`config.mk`:
```
export PLATFORM = asap7
export DESIGN_NAME = calc_core_seq_flat
export DESIGN_NICKNAME = d
export VERILOG_FILES = /design/src/rtl/calc_core_seq_if.sv /design/src/rtl/calc_core_seq.sv /design/src/flat_wrapper.sv
export SDC_FILE = /design/constraint.sdc
export NUM_CORES = 1
export LEC_CHECK = 0
export BUFFER_PORTS_ARGS = -buffer_cell BUFx2_ASAP7_75t_R
export CORE_UTILIZATION = 45
export CORNER = TC
export DETAILED_ROUTE_END_ITERATION = 12
export HOLD_SLACK_MARGIN = 2.0
export PLACE_DENSITY = 0.71
export REMOVE_ABC_BUFFERS = 1
export SYNTH_ARGS = -nofsm -noshare
export SYNTH_HDL_FRONTEND = slang
export SYNTH_SLANG_ARGS = --single-unit
```
`constraint.sdc`:
```
# times in ps, capacitances in fF
create_clock -name clk -period 480 [get_ports clk]
set_input_delay 24 -clock clk [delete_from_list [all_inputs] [get_ports clk]]
set_output_delay 24 -clock clk [all_outputs]
set_load 5 [all_outputs]
```
`src/rtl/calc_core_seq_if.sv`:
```
// Button inputs and display-facing outputs of the sequential calculator core.
interface calc_core_seq_if #(
  parameter int WIDTH = 4
);
  logic             enter;
  logic             back;
  logic             up;
  logic             down;
  logic [WIDTH-1:0] a_val;
  logic [WIDTH-1:0] b_val;
  logic [2:0]       op_val;
  logic [1:0]       state;
  logic [WIDTH-1:0] result;
  logic             carry;
  logic             zero;
  logic             busy;
  logic             res_valid;

  modport master (
    output enter, back, up, down,
    input  a_val, b_val, op_val, state, result, carry, zero, busy, res_valid
  );

  modport slave (
    input  enter, back, up, down,
    output a_val, b_val, op_val, state, result, carry, zero, busy, res_valid
  );
endinterface

```
`src/rtl/calc_core_seq.sv`:
```
// Sequential calculator core: button-driven operand/opcode entry, one-cycle ALU ops and a
// shift-add multiplier. Define ACCUM_EN to chain the result back into operand A.
module calc_core_seq #(
  parameter int WIDTH      = 4,
  parameter int MUL_CYCLES = WIDTH
) (
  input logic            clk,
  input logic            rst,
  calc_core_seq_if.slave bus
);
  typedef enum logic [1:0] {
    S_A   = 2'd0,
    S_B   = 2'd1,
    S_OP  = 2'd2,
    S_RES = 2'd3
  } state_t;

  localparam int CW = $clog2(MUL_CYCLES + 1);

  state_t             state_q;
  logic [WIDTH-1:0]   a_q, b_q, res_q;
  logic [2:0]         op_q;
  logic               carry_q, zero_q, busy_q, valid_q;
  logic [2*WIDTH-1:0] mul_cand, mul_acc, mul_next;
  logic [WIDTH-1:0]   mul_plier;
  logic [CW-1:0]      mul_cnt;
  logic [WIDTH:0]     sum;
  logic [WIDTH-1:0]   alu_res;
  logic               alu_carry;
  logic               inc, dec, mul_last;

  assign inc      = bus.up & ~bus.down;
  assign dec      = bus.down & ~bus.up;
  assign sum      = {1'b0, a_q} + {1'b0, b_q};
  assign mul_next = mul_acc + (mul_plier[0] ? mul_cand : '0);
  assign mul_last = (mul_cnt == CW'(MUL_CYCLES - 1));

  always_comb begin
    alu_res   = '0;
    alu_carry = 1'b0;
    case (op_q)
      3'd0: begin
        alu_res   = sum[WIDTH-1:0];
        alu_carry = sum[WIDTH];
      end
      3'd1: begin
        alu_res   = a_q - b_q;
        alu_carry = (a_q < b_q);
      end
      3'd2: alu_res = a_q & b_q;
      3'd3: alu_res = a_q | b_q;
      3'd4: alu_res = a_q ^ b_q;
      3'd5: alu_res = (32'(b_q) >= WIDTH) ? '0 : (a_q << b_q);
      3'd6: alu_res = (32'(b_q) >= WIDTH) ? '0 : (a_q >> b_q);
      default: alu_res = '0;
    endcase
  end

  // Priority inside each state is back > enter > up/down; up with down cancels out.
  always_ff @(posedge clk or negedge rst) begin
    if (!rst) begin
      state_q   <= S_A;
      a_q       <= '0;
      b_q       <= '0;
      op_q      <= '0;
      res_q     <= '0;
      carry_q   <= 1'b0;
      zero_q    <= 1'b0;
      busy_q    <= 1'b0;
      valid_q   <= 1'b0;
      mul_cand  <= '0;
      mul_acc   <= '0;
      mul_plier <= '0;
      mul_cnt   <= '0;
    end else begin
      case (state_q)
        S_A: begin
          if (bus.back)       a_q     <= '0;
          else if (bus.enter) state_q <= S_B;
          else if (inc)       a_q     <= a_q + WIDTH'(1);
          else if (dec)       a_q     <= a_q - WIDTH'(1);
        end
        S_B: begin
          if (bus.back)       state_q <= S_A;
          else if (bus.enter) state_q <= S_OP;
          else if (inc)       b_q     <= b_q + WIDTH'(1);
          else if (dec)       b_q     <= b_q - WIDTH'(1);
        end
        S_OP: begin
          if (bus.back) begin
            state_q <= S_B;
          end else if (bus.enter) begin
            state_q <= S_RES;
            if (op_q == 3'd7) begin
              busy_q    <= 1'b1;
              valid_q   <= 1'b0;
              mul_cand  <= {{WIDTH{1'b0}}, a_q};
              mul_plier <= b_q;
              mul_acc   <= '0;
              mul_cnt   <= '0;
            end else begin
              res_q   <= alu_res;
              carry_q <= alu_carry;
              zero_q  <= (alu_res == '0);
              valid_q <= 1'b1;
            end
          end else if (inc) begin
            op_q <= op_q + 3'd1;
          end else if (dec) begin
            op_q <= op_q - 3'd1;
          end
        end
        S_RES: begin
          if (busy_q) begin
            if (bus.back) begin
              busy_q  <= 1'b0;
              state_q <= S_OP;
            end else begin
              mul_acc   <= mul_next;
              mul_cand  <= mul_cand << 1;
              mul_plier <= mul_plier >> 1;
              mul_cnt   <= mul_cnt + CW'(1);
              if (mul_last) begin
                busy_q  <= 1'b0;
                valid_q <= 1'b1;
                res_q   <= mul_next[WIDTH-1:0];
                carry_q <= |mul_next[2*WIDTH-1:WIDTH];
                zero_q  <= (mul_next[WIDTH-1:0] == '0);
              end
            end
          end else if (valid_q) begin
            if (bus.back) begin
              valid_q <= 1'b0;
              state_q <= S_OP;
            end else if (bus.enter) begin
              valid_q <= 1'b0;
`ifdef ACCUM_EN
              a_q     <= res_q;
              b_q     <= '0;
              state_q <= S_B;
`else
              a_q     <= '0;
              b_q     <= '0;
              op_q    <= '0;
              state_q <= S_A;
`endif
            end
          end
        end
        default: state_q <= S_A;
      endcase
    end
  end

  assign bus.a_val     = a_q;
  assign bus.b_val     = b_q;
  assign bus.op_val    = op_q;
  assign bus.state     = state_q;
  assign bus.result    = res_q;
  assign bus.carry     = carry_q;
  assign bus.zero      = zero_q;
  assign bus.busy      = busy_q;
  assign bus.res_valid = valid_q;
endmodule

```
`src/flat_wrapper.sv`:
```
// flat-port wrapper written by rule: the top's interface ports become plain ports
module calc_core_seq_flat 
#(
  parameter int WIDTH      = 4,
  parameter int MUL_CYCLES = WIDTH
)
  (clk, rst, bus_enter, bus_back, bus_up, bus_down, bus_a_val, bus_b_val, bus_op_val, bus_state, bus_result, bus_carry, bus_zero, bus_busy, bus_res_valid);
  calc_core_seq_if #(.WIDTH(WIDTH)) bus_i ();
  input logic clk;
  input logic rst;
  input wire logic [$bits(bus_i.enter)-1:0] bus_enter;
  input wire logic [$bits(bus_i.back)-1:0] bus_back;
  input wire logic [$bits(bus_i.up)-1:0] bus_up;
  input wire logic [$bits(bus_i.down)-1:0] bus_down;
  output wire logic [$bits(bus_i.a_val)-1:0] bus_a_val;
  output wire logic [$bits(bus_i.b_val)-1:0] bus_b_val;
  output wire logic [$bits(bus_i.op_val)-1:0] bus_op_val;
  output wire logic [$bits(bus_i.state)-1:0] bus_state;
  output wire logic [$bits(bus_i.result)-1:0] bus_result;
  output wire logic [$bits(bus_i.carry)-1:0] bus_carry;
  output wire logic [$bits(bus_i.zero)-1:0] bus_zero;
  output wire logic [$bits(bus_i.busy)-1:0] bus_busy;
  output wire logic [$bits(bus_i.res_valid)-1:0] bus_res_valid;
  assign bus_i.enter = bus_enter;
  assign bus_i.back = bus_back;
  assign bus_i.up = bus_up;
  assign bus_i.down = bus_down;
  assign bus_a_val = bus_i.a_val;
  assign bus_b_val = bus_i.b_val;
  assign bus_op_val = bus_i.op_val;
  assign bus_state = bus_i.state;
  assign bus_result = bus_i.result;
  assign bus_carry = bus_i.carry;
  assign bus_zero = bus_i.zero;
  assign bus_busy = bus_i.busy;
  assign bus_res_valid = bus_i.res_valid;
  calc_core_seq #(.WIDTH(WIDTH), .MUL_CYCLES(MUL_CYCLES)) u_core (.clk(clk), .rst(rst), .bus(bus_i));
endmodule
```
After elaboration in Yosys (flattened, before gate mapping)
Cells that the tools add are included.

word-level totals
  register bits = 44
  input bits = 6
  output and inout bits = 21
  word-level logic and storage cells = 189

cells by class
  add/sub/neg operators = 10
  order comparisons = 2
  eq/ne operators = 37
  shift operators = 2
  mux-type cells = 102
  bitwise operators = 7
  reduce and logical (&&, ||, !) cells = 16

operators with widths
  kind                 number
  $mux 4               25
  $mux 8               11
  $mux 3               13
  $pmux 4 s2           4
  $pmux 8 s2           2
  $pmux 4 s7           1
  $mux 1               27
  $mux 2               11
  $ne 2x2->1 const B   11
  $reduce_and 7->1     3
  $ne 3x3->1 const B   6
  $reduce_and 8->1     2
  $eq 3x3->1 const B   4
  $pmux 3 s2           2
  $pmux 1 s2           5
  $eq 3x2->1 const B   3
  $ne 3x1->1 const B   3
  $add 4x1->4 const B  2
  $add 8x8->8          1
  $logic_not 4->1      2
  $ne 2x1->1 const B   4
  $pmux 2 s4           1
  $sub 4x1->4 const B  2
  $add 3x1->3 const B  2
  24 further kinds     29

Longest topological paths before layout
Gate-level depths: netlist (run 1).

  depth after elaboration = 8
  depth in mapped cells = 11
  depth with buffers taken out = 10

Least setup slack after synthesis (run 1)
Ideal clock, no wire load.

  path kind = register to register
  start point = register u_core.mul_plier[0]
  end point = register u_core.carry_q (netlist: u_core.bus.carry)
  library setup time = 18.9 ps
  arrival time = 376.8 ps
  required time = 461.1 ps
  path slack = 84.3 ps
  cell stages (with the launch flop) = 12
  path buffers = 2
  period minus slack after synthesis = 395.7 ps
  cell sequence = DFFASRHQNx1 -> BUFx3 -> BUFx2 -> NOR2x1 -> FAx1 -> OA21x2 -> OA21x2 -> AND2x2 -> XNOR2x2 -> AND2x2 -> NAND3x1 -> AO211x2

between the ends
  longest elaborated chain between the ends = 7

ends and longest elaborated chain
  element                 line                  RTL
  start, declared         calc_core_seq.sv:25   logic [WIDTH-1:0] mul_plier;
  start signal, assigned  calc_core_seq.sv:98   mul_plier <= b_q;
  start signal, assigned  calc_core_seq.sv:121  mul_plier <= mul_plier >> 1;
  $mux 8                  calc_core_seq.sv:35   assign mul_next = mul_acc + (mul_plier[0] ? mul_cand : '0);
  $add 8x8->8             calc_core_seq.sv:35
  $reduce_or 4->1         calc_core_seq.sv:127  carry_q <= |mul_next[2*WIDTH-1:WIDTH];
  $mux 1                  calc_core_seq.sv:123  if (mul_last) begin
  $mux 1                  calc_core_seq.sv:115  if (bus.back) begin
  $mux 1                  calc_core_seq.sv:114  if (busy_q) begin
  $pmux 1 s2              calc_core_seq.sv:76   case (state_q)
  end signal, assigned    calc_core_seq.sv:103  carry_q <= alu_carry;
  end signal, assigned    calc_core_seq.sv:127
  end, declared           calc_core_seq.sv:23   logic carry_q, zero_q, busy_q, valid_q;

No other way between the ends. The select of a mux whose other input is x is not followed.
A chain may end at the register's enable or synchronous reset.

Final worst setup path (run 1)
  start point = register u_core.a_q[0] (netlist: u_core.bus.a_val[0])
  end point = register u_core.zero_q (netlist: u_core.bus.zero)

between the ends
  longest elaborated chain between the ends = 8

ends and longest elaborated chain
  element                                            line                                      RTL
  start, declared                                    calc_core_seq.sv:21                       logic [WIDTH-1:0] a_q, b_q, res_q;
  start signal, assigned                             calc_core_seq.sv:80                       else if (inc) a_q <= a_q + WIDTH'(1);
  start signal, assigned                             calc_core_seq.sv:81                       else if (dec) a_q <= a_q - WIDTH'(1);
  $shr 4x4->4 / $shl 4x4->4 (equally long branches)  calc_core_seq.sv:54, calc_core_seq.sv:53
  $mux 4 (on tied branches)                          calc_core_seq.sv:54, calc_core_seq.sv:53
  $pmux 4 s7 *                                       calc_core_seq.sv:41                       case (op_q)
  $logic_not 4->1 *                                  calc_core_seq.sv:104                      zero_q <= (alu_res == '0);
  $mux 1 *                                           calc_core_seq.sv:94                       if (op_q == 3'd7) begin
  $mux 1 *                                           calc_core_seq.sv:92                       end else if (bus.enter) begin
  $mux 1 *                                           calc_core_seq.sv:90                       if (bus.back) begin
  $pmux 1 s2 *                                       calc_core_seq.sv:76
  end signal, assigned                               calc_core_seq.sv:104
  end signal, assigned                               calc_core_seq.sv:128                      zero_q <= (mul_next[WIDTH-1:0] == '0);
  end, declared                                      calc_core_seq.sv:23

Every way passes the cells marked *; elsewhere a longest branch is shown, timed or not. The select of a mux whose other input is x is not followed.

==> run metrics, run 1 <==
most used cell, CP=FAx1; slew margin rel.=0.3538; share of cells above drive strength 1=0.3036; clock sink count=44; ant diodes=0; syn avg cell area=between 0.1 and 0.15 um2; M3 wire len=between 500 and 600 um; Fin. Hold Viols=4; setup bufs post-CTS=0; post-synthesis compound-gate area fraction=0.2567; failing checks=hold timing; Worst-Margin Slew=between 200 and 250 ps; drt pass-1 iters=4; max-cap violations=0; critical setup path kind=reg -> reg; Max Freq=~2600 MHz; minimum clock period=between 300 and 400 ps; Reg2Reg Launch Point=u_core.bus.a_val[0]; pwr dens=14490 nW/um2; Cell Area, Synth=between 50 and 60 um2; Buffers on Ports=26; simple-gate share of the synthesized area=0.2220; largest net degree at the start of global routing=45; outcome=finished with violations; WL M2=386 um; r2r setup slk=just under 100 ps; cts bufs inserted=5; die height=approximately 13 um; H-tree levels=2; Synth Instances=412; Worst Reg2Reg Path Length in Cells=9; std cell rows=39; Worst Skew=3.713 ps; via count=between 3000 and 4000; WL/cell=1.889 um; Slew Viols, Final=0; final instance area=58.16 um2; slowest CP cell=DFFASRHQNx1; Yosys warning total=1; Routed WL=1037 um; worst-path maximum fanout=10; Root Driver=BUFx4; DP Area=57.08 um2; dpl hpwl=751.4 um; RSZ-0062 raised after global routing=false; vias in the first global route=3592; storage element area=around 17 um2; Longest Clk Path Bufs=2; FILL cells=622; main flop type after synthesis=DFFASRHQNx1; core area=~110 um2; GP Congestion=roughly 0.59; CP startpoint kind=flip-flop; adder and majority cell fraction of the synthesized area=0.03969; clk slew on worst S/H paths=27 ps; FF+latch count, synth=44; antenna-violating nets left=0; Final setup viols=0; chip width=around 13 um; multi-input logic area=about 31 um2; Skew-Pair Late Insertion Delay=59 ps; Remaining DRCs=0; Static Leak=41.81 nW; Data required, critical path=slightly above 500 ps; xor/xnor share of the synthesized area=0.07660; TritonCTS clock tree=built; Post-synth ARST share=1.000; total grt overflow=0; drt via density=7.166; pre-CTS WS=100.1 ps; Layout area overhead=10.71%; main combinational cell family by area after synthesis=compound AO/OA/AOI/OAI gates; worst hold margin=-4.541 ps; sequential-to-total area share from yosys stat=0.3175; DRT iter0 DRCs=roughly 150; worst hold path class=in -> async; I/O Pins=27; gr usage total=0.07880; terminus of the critical flop-to-flop path=u_core.bus.zero; crit-path max cell delay=roughly 95 ps; fin crit share=0.7967; final net count=483; Critical Path, Cell by Cell=OR2x2, FAx1, FAx1, INVx1, AO32x1, AO221x1, AO21x1, OR4x1, AOI22x1; setup_tns=0 ps; library cells used by synthesis=between 40 and 50; CP endpoint kind=flip-flop; maximum vdd ir drop=roughly 5.3 mV; WL M4=between 100 and 150 um; PnR worst setup slack=97.60 ps; die area=between 150 and 200 um2; Initial Util=0.4642; Worst EP arrival=approximately 420 ps; global-route wire length before repair=1699 um
==> report_power, final <==
part,switching (mW),internal (mW),total (mW)
Sequential,0.0830,0.166,0.249
Combinational,0.273,0.245,0.519
Clock,0.0387,0.0361,0.0748
==> timing repair <==
| action | CTS | global route |
|---|---|---|
| endpoints found under the hold margin | 1 | 0 |
| hold buffers | 1 | 0 |
| gates resized for setup | 0 | 0 |
==> flip-flops by register name (all words and copies together), names as in the netlist <==
register              flops
u_core.bus.a_val          4
u_core.bus.b_val          4
u_core.bus.busy           1
u_core.bus.carry          1
u_core.bus.op_val         3
u_core.bus.res_valid      1
u_core.bus.result         4
u_core.bus.state          2
u_core.bus.zero           1
u_core.mul_acc            8
u_core.mul_cand           8
u_core.mul_cnt            3
u_core.mul_plier          4
==> routing by layer <==
| metal | vias up | part of all wire | track usage |
|---|---|---|---|
| M7 | - | 0 | 0 |
| M2 | 2191 | 0.37 | 0.1916 |
| M4 | 22 | 0.10 | 0.01627 |
| M1 | 1470 | - | - |
| M5 | 0 | 0.020 | 0.01856 |
| M3 | 251 | 0.50 | 0.1576 |
| M6 | 0 | 0 | 0 |
==> cell families (layout without fill, tap and decap cells) <==
| kind of cell | after synthesis | in the layout |
|---|---|---|
| compound gates | 124 | 124 |
| xor+xnor | 25 | 25 |
| simple gates | 128 | 128 |
| buf+inv | 78 | 94 |
| other cells | 1 | 44 |
| flops | 44 | 44 |
| fa+ha+maj | 12 | 12 |
==> cells in the mapped netlist, types with 2 or more instances <==
| cell | n | area [um2] |
|---|---|---|
| FAx1 | 7 | 1.429 |
| OR3x1 | 24 | 2.100 |
| OAI22x1 | 10 | 1.458 |
| OR2x2 | 17 | 1.487 |
| NOR2x1 | 24 | 2.100 |
| OR4x1 | 10 | 1.021 |
| AO32x1 | 5 | 0.5832 |
| BUFx2 | 17 | 1.239 |
| AND4x1 | 7 | 0.7144 |
| INVx1 | 44 | 1.925 |
| OA211x2 | 14 | 1.633 |
| NAND3x1 | 2 | 0.3208 |
| BUFx3 | 8 | 0.6998 |
| DFFASRHQNx1 | 44 | 16.68 |
| OA22x2 | 2 | 0.2916 |
| XOR2x2 | 5 | 0.8019 |
| AO22x1 | 2 | 0.2624 |
| NAND2x1 | 20 | 1.750 |
| MAJx2 | 5 | 0.6561 |
| XNOR2x2 | 19 | 3.047 |
| AND3x1 | 10 | 0.8748 |
| INVx2 | 6 | 0.3499 |
| AO21x1 | 51 | 4.461 |
| AO221x1 | 5 | 0.7290 |
| OAI21x1 | 8 | 0.9331 |
| OA21x2 | 16 | 1.633 |
| AOI21x1 | 6 | 0.6998 |
| AND2x2 | 11 | 0.9623 |
==> worst max-delay path by stage <==
stage | start | endpoint | slack, ps
CTS | u_core.bus.a_val[0] | u_core.bus.zero | 100
detailed placement | u_core.bus.a_val[0] | u_core.bus.zero | 100
finish | u_core.bus.a_val[0] | u_core.bus.zero | 98
floorplan | u_core.bus.b_val[1] | u_core.bus.zero | 50
global route | u_core.bus.a_val[0] | u_core.bus.zero | 89
global placement | u_core.bus.a_val[0] | u_core.bus.zero | 106
==> per-stage QoR <==
step	cells	power, mW	utilization
floorplan	428	0.6772	-
global placement	540	0.7644	0.5044
detailed placement	540	0.7679	0.5044
CTS	549	0.8426	0.5140
global route	549	0.8745	0.5140
finish	549	0.8429	0.5140
==> area by class of cell <==
cell class	count	share of cell area
multi-input combinational	289	0.5375
tap	78	0.03911
inverter	51	0.04036
sequential	44	0.2868
timing repair buffer	35	0.04588
tie	44	0.03309
clock inverter	1	0.002006
clock buffer	7	0.01529
==> cell usage in the layout (no fill, tap or decap), types with 2 or more instances in the layout <==
| cell | count |
|---|---|
| NAND3x1 | 2 |
| INVx2 | 6 |
| FAx1 | 7 |
| AND4x1 | 7 |
| DFFASRHQNx1 | 44 |
| AO21x1 | 51 |
| AO32x1 | 5 |
| OR2x2 | 17 |
| OA21x2 | 16 |
| AO221x1 | 5 |
| OA211x2 | 14 |
| AO22x1 | 2 |
| OA22x2 | 2 |
| AND3x1 | 10 |
| AOI21x1 | 6 |
| OR3x1 | 24 |
| OAI22x1 | 10 |
| OR4x1 | 10 |
| BUFx4 | 5 |
| NOR2x1 | 24 |
| XNOR2x2 | 19 |
| MAJx2 | 5 |
| TIEHIx1 | 44 |
| BUFx3 | 8 |
| BUFx2 | 27 |
| AND2x2 | 11 |
| OAI21x1 | 8 |
| XOR2x2 | 5 |
| INVx1 | 44 |
| NAND2x1 | 20 |
==> worst max-delay path, delay by kind of cell (launching register included) <==
family | cells | cell delay, ps
simple gates | 2 | 80
compound gates | 4 | 104
fa+ha+maj | 2 | 71
buf+inv | 1 | 14
flops | 1 | 95
Note: power is estimated with default switching activity, not from simulation.
==> inputs of run 2 (changes only) <==
==> constraint.sdc (replaced) <==
# times in ps, capacitances in fF
create_clock -name clk -period 390 [get_ports clk]
set_input_delay 19.5 -clock clk [delete_from_list [all_inputs] [get_ports clk]]
set_output_delay 19.5 -clock clk [all_outputs]
set_load 5 [all_outputs]
==> run metrics, run 2 (same netlist as run 1, synthesis figures left out) <==
outcome=finished, final reports clean; largest net degree at the start of global routing=45 (unchanged); Initial Util=0.4642 (unchanged); commonest non-fill, non-tap cell in the layout=AO21x1; worst hold path class=in -> async; drt pass-1 iters=4 (unchanged); share of cells above drive strength 1=0.3195 (+0.01589); Final setup viols=0 (unchanged); Skew-Pair Late Insertion Delay=58 ps (about the same); gr usage total=0.08083 (+0.002028); I/O Pins=27 (unchanged); DP Area=57.93 um2 (+1.5%); WL/cell=1.916 um (+1.4%); vias in the first global route=3597 (+0.14%); CP startpoint kind=flip-flop; minimum clock period=375.0 ps (-7.416 ps); cts bufs inserted=5 (unchanged); Worst Skew=3.618 ps (-0.09534 ps); global-route wire length before repair=1741 um (+2.5%); critical setup path kind=reg -> reg; RSZ-0062 raised after global routing=false; final net count=494 (+2.3%); Layout area overhead=12.29%; r2r setup slk=15 ps (-83 ps); fin crit share=0.9615 (+0.1648); worst-path maximum fanout=6 (-4); Max Freq=2667 MHz (+2.0%); core area=113.2 um2 (unchanged); GP Congestion=0.5691 (-4.0%); Buffers on Ports=26 (unchanged); CP endpoint kind=flip-flop; die area=163.9 um2 (unchanged); max-cap violations=0 (unchanged); Worst EP arrival=416 ps (-6 ps); WL M2=393 um (+1.8%); std cell rows=39 (unchanged); dpl hpwl=788.9 um (+5.0%); TritonCTS clock tree=built; ant diodes=0 (unchanged); chip width=12.80 um (unchanged); slew margin rel.=0.3747 (+0.02091); total power=1.050 mW (+25%); clock sink count=44 (unchanged); via count=4001 (+1.7%); PnR worst setup slack=15.01 ps (-82.58 ps); Worst-Margin Slew=200.1 ps (-6.690 ps); Remaining DRCs=0 (unchanged); cts repair resizes=0 (unchanged); M3 wire len=545 um (+4.6%); terminus of the critical flop-to-flop path=u_core.bus.carry; die height=12.80 um (unchanged); Worst Reg2Reg Path Length in Cells=10 (+1); Longest Clk Path Bufs=2 (unchanged); final instance area=58.99 um2 (+1.4%); DRT iter0 DRCs=116 (-22%); Largest regs=u_core.mul_acc: 8 flops, u_core.mul_cand: 8 flops; Data required, critical path=431 ps (-88 ps); Root Driver=BUFx4; FILL cells=593 (-4.7%); clk slew on worst S/H paths=26 ps (-2 ps); H-tree levels=2 (unchanged); Fin. Hold Viols=0 (-4); pre-CTS WS=21.77 ps (-78.38 ps); drt via density=7.145 (-0.29%); antenna-violating nets left=0 (unchanged); most frequent cells in the layout=AO21x1, INVx1, DFFASRHQNx1, TIEHIx1, BUFx2; WL M4=112 um (+3.7%); pwr dens=17800 nW/um2 (+23%); total grt overflow=0 (unchanged); Routed WL=1073 um (+3.5%); Reg2Reg Launch Point=u_core.mul_plier[0]; Static Leak=42.99 nW (+2.8%); Slew Viols, Final=0 (unchanged); maximum vdd ir drop=7.661 mV (+44%)
## run 2: cell types whose count changed in the layout (fill, tap and decap cells not counted), sizes merged
cell,before,now
BUF,42,53
## run 2: worst max path at each step
stage                             start                to  slack (ps)  cells after the start
floorplan           u_core.bus.b_val[1]   u_core.bus.zero         -40                      9
detailed placement  u_core.mul_plier[0]  u_core.bus.carry          22                     10
global placement    u_core.mul_plier[0]  u_core.bus.carry          28                     10
CTS                 u_core.mul_plier[0]  u_core.bus.carry          16                     10
global route        u_core.mul_plier[0]  u_core.bus.carry           5                     10
finish              u_core.mul_plier[0]  u_core.bus.carry          15                     10
## run 2: area by class of cell
| type | count | area, um2 | area share |
|---|---|---|---|
| clock buffer | 7 | 0.7582 | 0.01285 |
| clock inverter | 1 | 0.08748 | 0.001483 |
| inverter | 51 | 2.347 | 0.03979 |
| multi-input combinational | 289 | 31.26 | 0.5299 |
| sequential | 44 | 16.68 | 0.2827 |
| tap | 78 | 2.274 | 0.03856 |
| tie | 44 | 1.925 | 0.03262 |
| timing repair buffer | 46 | 3.660 | 0.06204 |
## run 2: worst max-delay path, cell delays in order (launching register included)
cell and delay [ps]:
DFFASRHQNx1 82, OR3x1 37, INVx1 17, FAx1 38
AO21x1 31, AO221x1 33, AND2x2 23, XNOR2x2 28
AND2x2 21, NAND3x1 17, AO211x2 29
## run 2: timing repair
item / in CTS / in global routing
hold buffers: 3 / 0
setup buffers: 0 / 0
hold endpoints to repair: 25 / 0
## run 2: metal layers
layer	vias up	part of all wire	track usage
M1	1493	-	-
M2	2210	0.37	0.1931
M3	271	0.51	0.1622
M4	27	0.10	0.02065
M5	0	0.021	0.01781
M6	0	0	0
M7	-	0	0
## run 2: metrics by stage
step / instances / hold WS [ps] / setup TNS (ps) / utilization
6_report: 560 / 10.67 / 0 / 0.5213
5_1_grt: 560 / 15.62 / 0 / 0.5213
4_1_cts: 560 / 12.88 / 0 / 0.5213
3_5_place_dp: 549 / 59.02 / 0 / 0.5119
3_3_place_gp: 549 / 57.12 / 0 / 0.5119
2_1_floorplan: 428 / -1.663 / -71.45 / -
## run 2: power by group
group          switching (mW)  internal [mW]
clock                  0.0443         0.0356
sequential             0.0857          0.205
combinational           0.361          0.318
==> inputs of run 3 (changes only) <==
--- a/config.mk
+++ b/config.mk
@@ -8,6 +8,7 @@
 export BUFFER_PORTS_ARGS = -buffer_cell BUFx2_ASAP7_75t_R
 export CORE_UTILIZATION = 45
 export CORNER = TC
+export CTS_CLUSTER_DIAMETER = 20
 export DETAILED_ROUTE_END_ITERATION = 12
 export HOLD_SLACK_MARGIN = 2.0
 export PLACE_DENSITY = 0.71
==> constraint.sdc (replaced) <==
# times in ps, capacitances in fF
create_clock -name clk -period 400 [get_ports clk]
set_input_delay 20 -clock clk [delete_from_list [all_inputs] [get_ports clk]]
set_output_delay 20 -clock clk [all_outputs]
set_load 5 [all_outputs]
==> run metrics, run 3 (same netlist as run 1, synthesis figures left out) <==
outcome=finished, final reports clean; PnR worst setup slack=30.28 ps (+15.27 ps); WL/cell=1.934 um (+0.93%); drt pass-1 iters=4 (unchanged); FILL cells=612 (+3.2%); WL M4=109 um (-2.7%); Fin. Hold Viols=0 (unchanged); Worst EP arrival=413 ps (-3 ps); cts bufs inserted=5 (unchanged); storage element area=16.68 um2 (unchanged); WL M2=402 um (+2.3%); Longest Clk Path Bufs=2 (unchanged); DRT iter0 DRCs=98 (-16%); GP Congestion=0.5757 (+1.2%); maximum vdd ir drop=7.024 mV (-8.3%); pwr dens=17390 nW/um2 (-2.3%); terminus of the critical flop-to-flop path=u_core.bus.zero; CP endpoint kind=flip-flop; setup bufs post-CTS=0 (unchanged); pre-CTS WS=30.13 ps (+8.362 ps); share of cells above drive strength 1=0.3181 (-0.001415); Skew-Pair Late Insertion Delay=60 ps (+2 ps); largest net degree at the start of global routing=45 (unchanged); I/O Pins=27 (unchanged); Largest regs=u_core.mul_acc: 8 flops, u_core.mul_cand: 8 flops; dpl hpwl=790.6 um (+0.22%); Worst-Margin Slew=213.3 ps (+13.22 ps); core area=113.2 um2 (unchanged); Cells after DPL=548 (-0.18%); M3 wire len=545 um (unchanged); minimum clock period=369.7 ps (-5.271 ps); Worst Skew=4.482 ps (+0.8645 ps); H-tree levels=2 (unchanged); drt via density=6.995 (-2.1%); chip width=12.80 um (unchanged); RSZ-0062 raised after global routing=false; Final setup viols=0 (unchanged); crit-path max cell delay=101 ps (+18 ps); die height=12.80 um (unchanged); fin crit share=0.9243 (-0.03722); multi-input logic area=31.26 um2 (unchanged); CP startpoint=u_core.bus.a_val[1]; Remaining DRCs=0 (unchanged); CP startpoint kind=flip-flop; worst hold path class=in -> async; via count=3910 (-2.3%); vias in the first global route=3630 (+0.92%); Data required, critical path=443 ps (+12 ps); clk slew on worst S/H paths=28 ps (+2 ps); ant diodes=0 (unchanged); slew margin rel.=0.3334 (-0.04131); slowest CP cell=DFFASRHQNx1; clock sink count=44 (unchanged); critical setup path kind=reg -> reg; final net count=493 (-0.20%); Critical Path, Cell by Cell=FAx1, INVx1, FAx1, XNOR2x2, AO221x1, AO21x1, OR4x1, AOI22x1; post-route insts no fill=559 (-0.18%); max-cap violations=0 (unchanged); std cell rows=39 (unchanged); Static Leak=42.86 nW (-0.31%); total grt overflow=0 (unchanged); Max Freq=2705 MHz (+1.4%); TritonCTS clock tree=built; most used cell, CP=FAx1; Reg2Reg Launch Point=u_core.bus.a_val[1]; r2r setup slk=30 ps (+15 ps); global-route wire length before repair=1771 um (+1.7%); cts repair resizes=0 (unchanged); Initial Util=0.4642 (unchanged); Slew Viols, Final=0 (unchanged); Worst Reg2Reg Path Length in Cells=8 (-2); Buffers on Ports=26 (unchanged); antenna-violating nets left=0 (unchanged); Layout area overhead=12.16%; worst-path maximum fanout=7 (+1); most frequent cells in the layout=AO21x1, INVx1, DFFASRHQNx1, TIEHIx1, BUFx2; die area=163.9 um2 (unchanged); Routed WL=1081 um (+0.75%); gr usage total=0.08329 (+0.002461); Root Driver=BUFx4; commonest non-fill, non-tap cell in the layout=AO21x1
run 3: cell count changes in the layout (fill, tap and decap cells not counted), sizes merged:
cell	delta
INV	+1
BUF	-2
run 3: worst max path at each step:
stage,end,slack [ps]
2_1_floorplan,u_core.bus.zero,-30
5_1_grt,u_core.bus.zero,18
4_1_cts,u_core.bus.zero,33
3_5_place_dp,u_core.bus.zero,30
3_3_place_gp,u_core.bus.zero,36
6_report,u_core.bus.zero,30
run 3: metrics by stage:
stage            util  hold WS [ps]  setup TNS, ps  power, mW  area [um2]
2_1_floorplan       -        -1.163         -41.44     0.8127       52.21
3_3_place_gp   0.5111         57.02              0     0.9360       57.84
3_5_place_dp   0.5111         57.81              0     0.9420       57.84
4_1_cts        0.5207         11.13              0      1.024       58.92
5_1_grt        0.5207         13.84              0      1.064       58.92
6_report       0.5207         1.900              0      1.025       58.92
run 3: what timing repair did:
item	4_1_cts	5_1_grt
endpoints found under the hold margin	23	0
hold buffers	3	0
setup endpoints to repair	0	0
run 3: layout make-up:
class / instances / area share
clock inverters: 2 / 0.002970
well taps: 78 / 0.03860
repair buffers: 45 / 0.06063
flip-flops and latches: 44 / 0.2831
tie cells: 44 / 0.03267
inverters: 51 / 0.03984
multi-input cells: 289 / 0.5306
clock buffers: 6 / 0.01163
run 3: where the power goes:
| part | switching, mW | total, mW | internal [mW] |
|---|---|---|---|
| sequential | 0.0890 | 0.288 | 0.199 |
| combinational | 0.347 | 0.656 | 0.309 |
| clock | 0.0469 | 0.0806 | 0.0337 |
| total | 0.483 | 1.02 | 0.542 |
run 3: worst max-delay path, delay by kind of cell, from the launching register on:
family,cells,cell delay (ps)
AOI/OAI and AO/OA,3,69
xor gates and xnor gates,1,44
adders and majority gates,2,77
buffers and inverters,1,21
DFF,1,101
and+or+nand+nor,1,41
run 3: metal layers:
metal,share of wire,vias to the layer above,track usage
M1,-,1492,-
M2,0.37,2184,0.1999
M3,0.50,213,0.1626
M4,0.10,21,0.02623
M5,0.021,0,0.01856
M6,0,0,0
M7,0,-,0
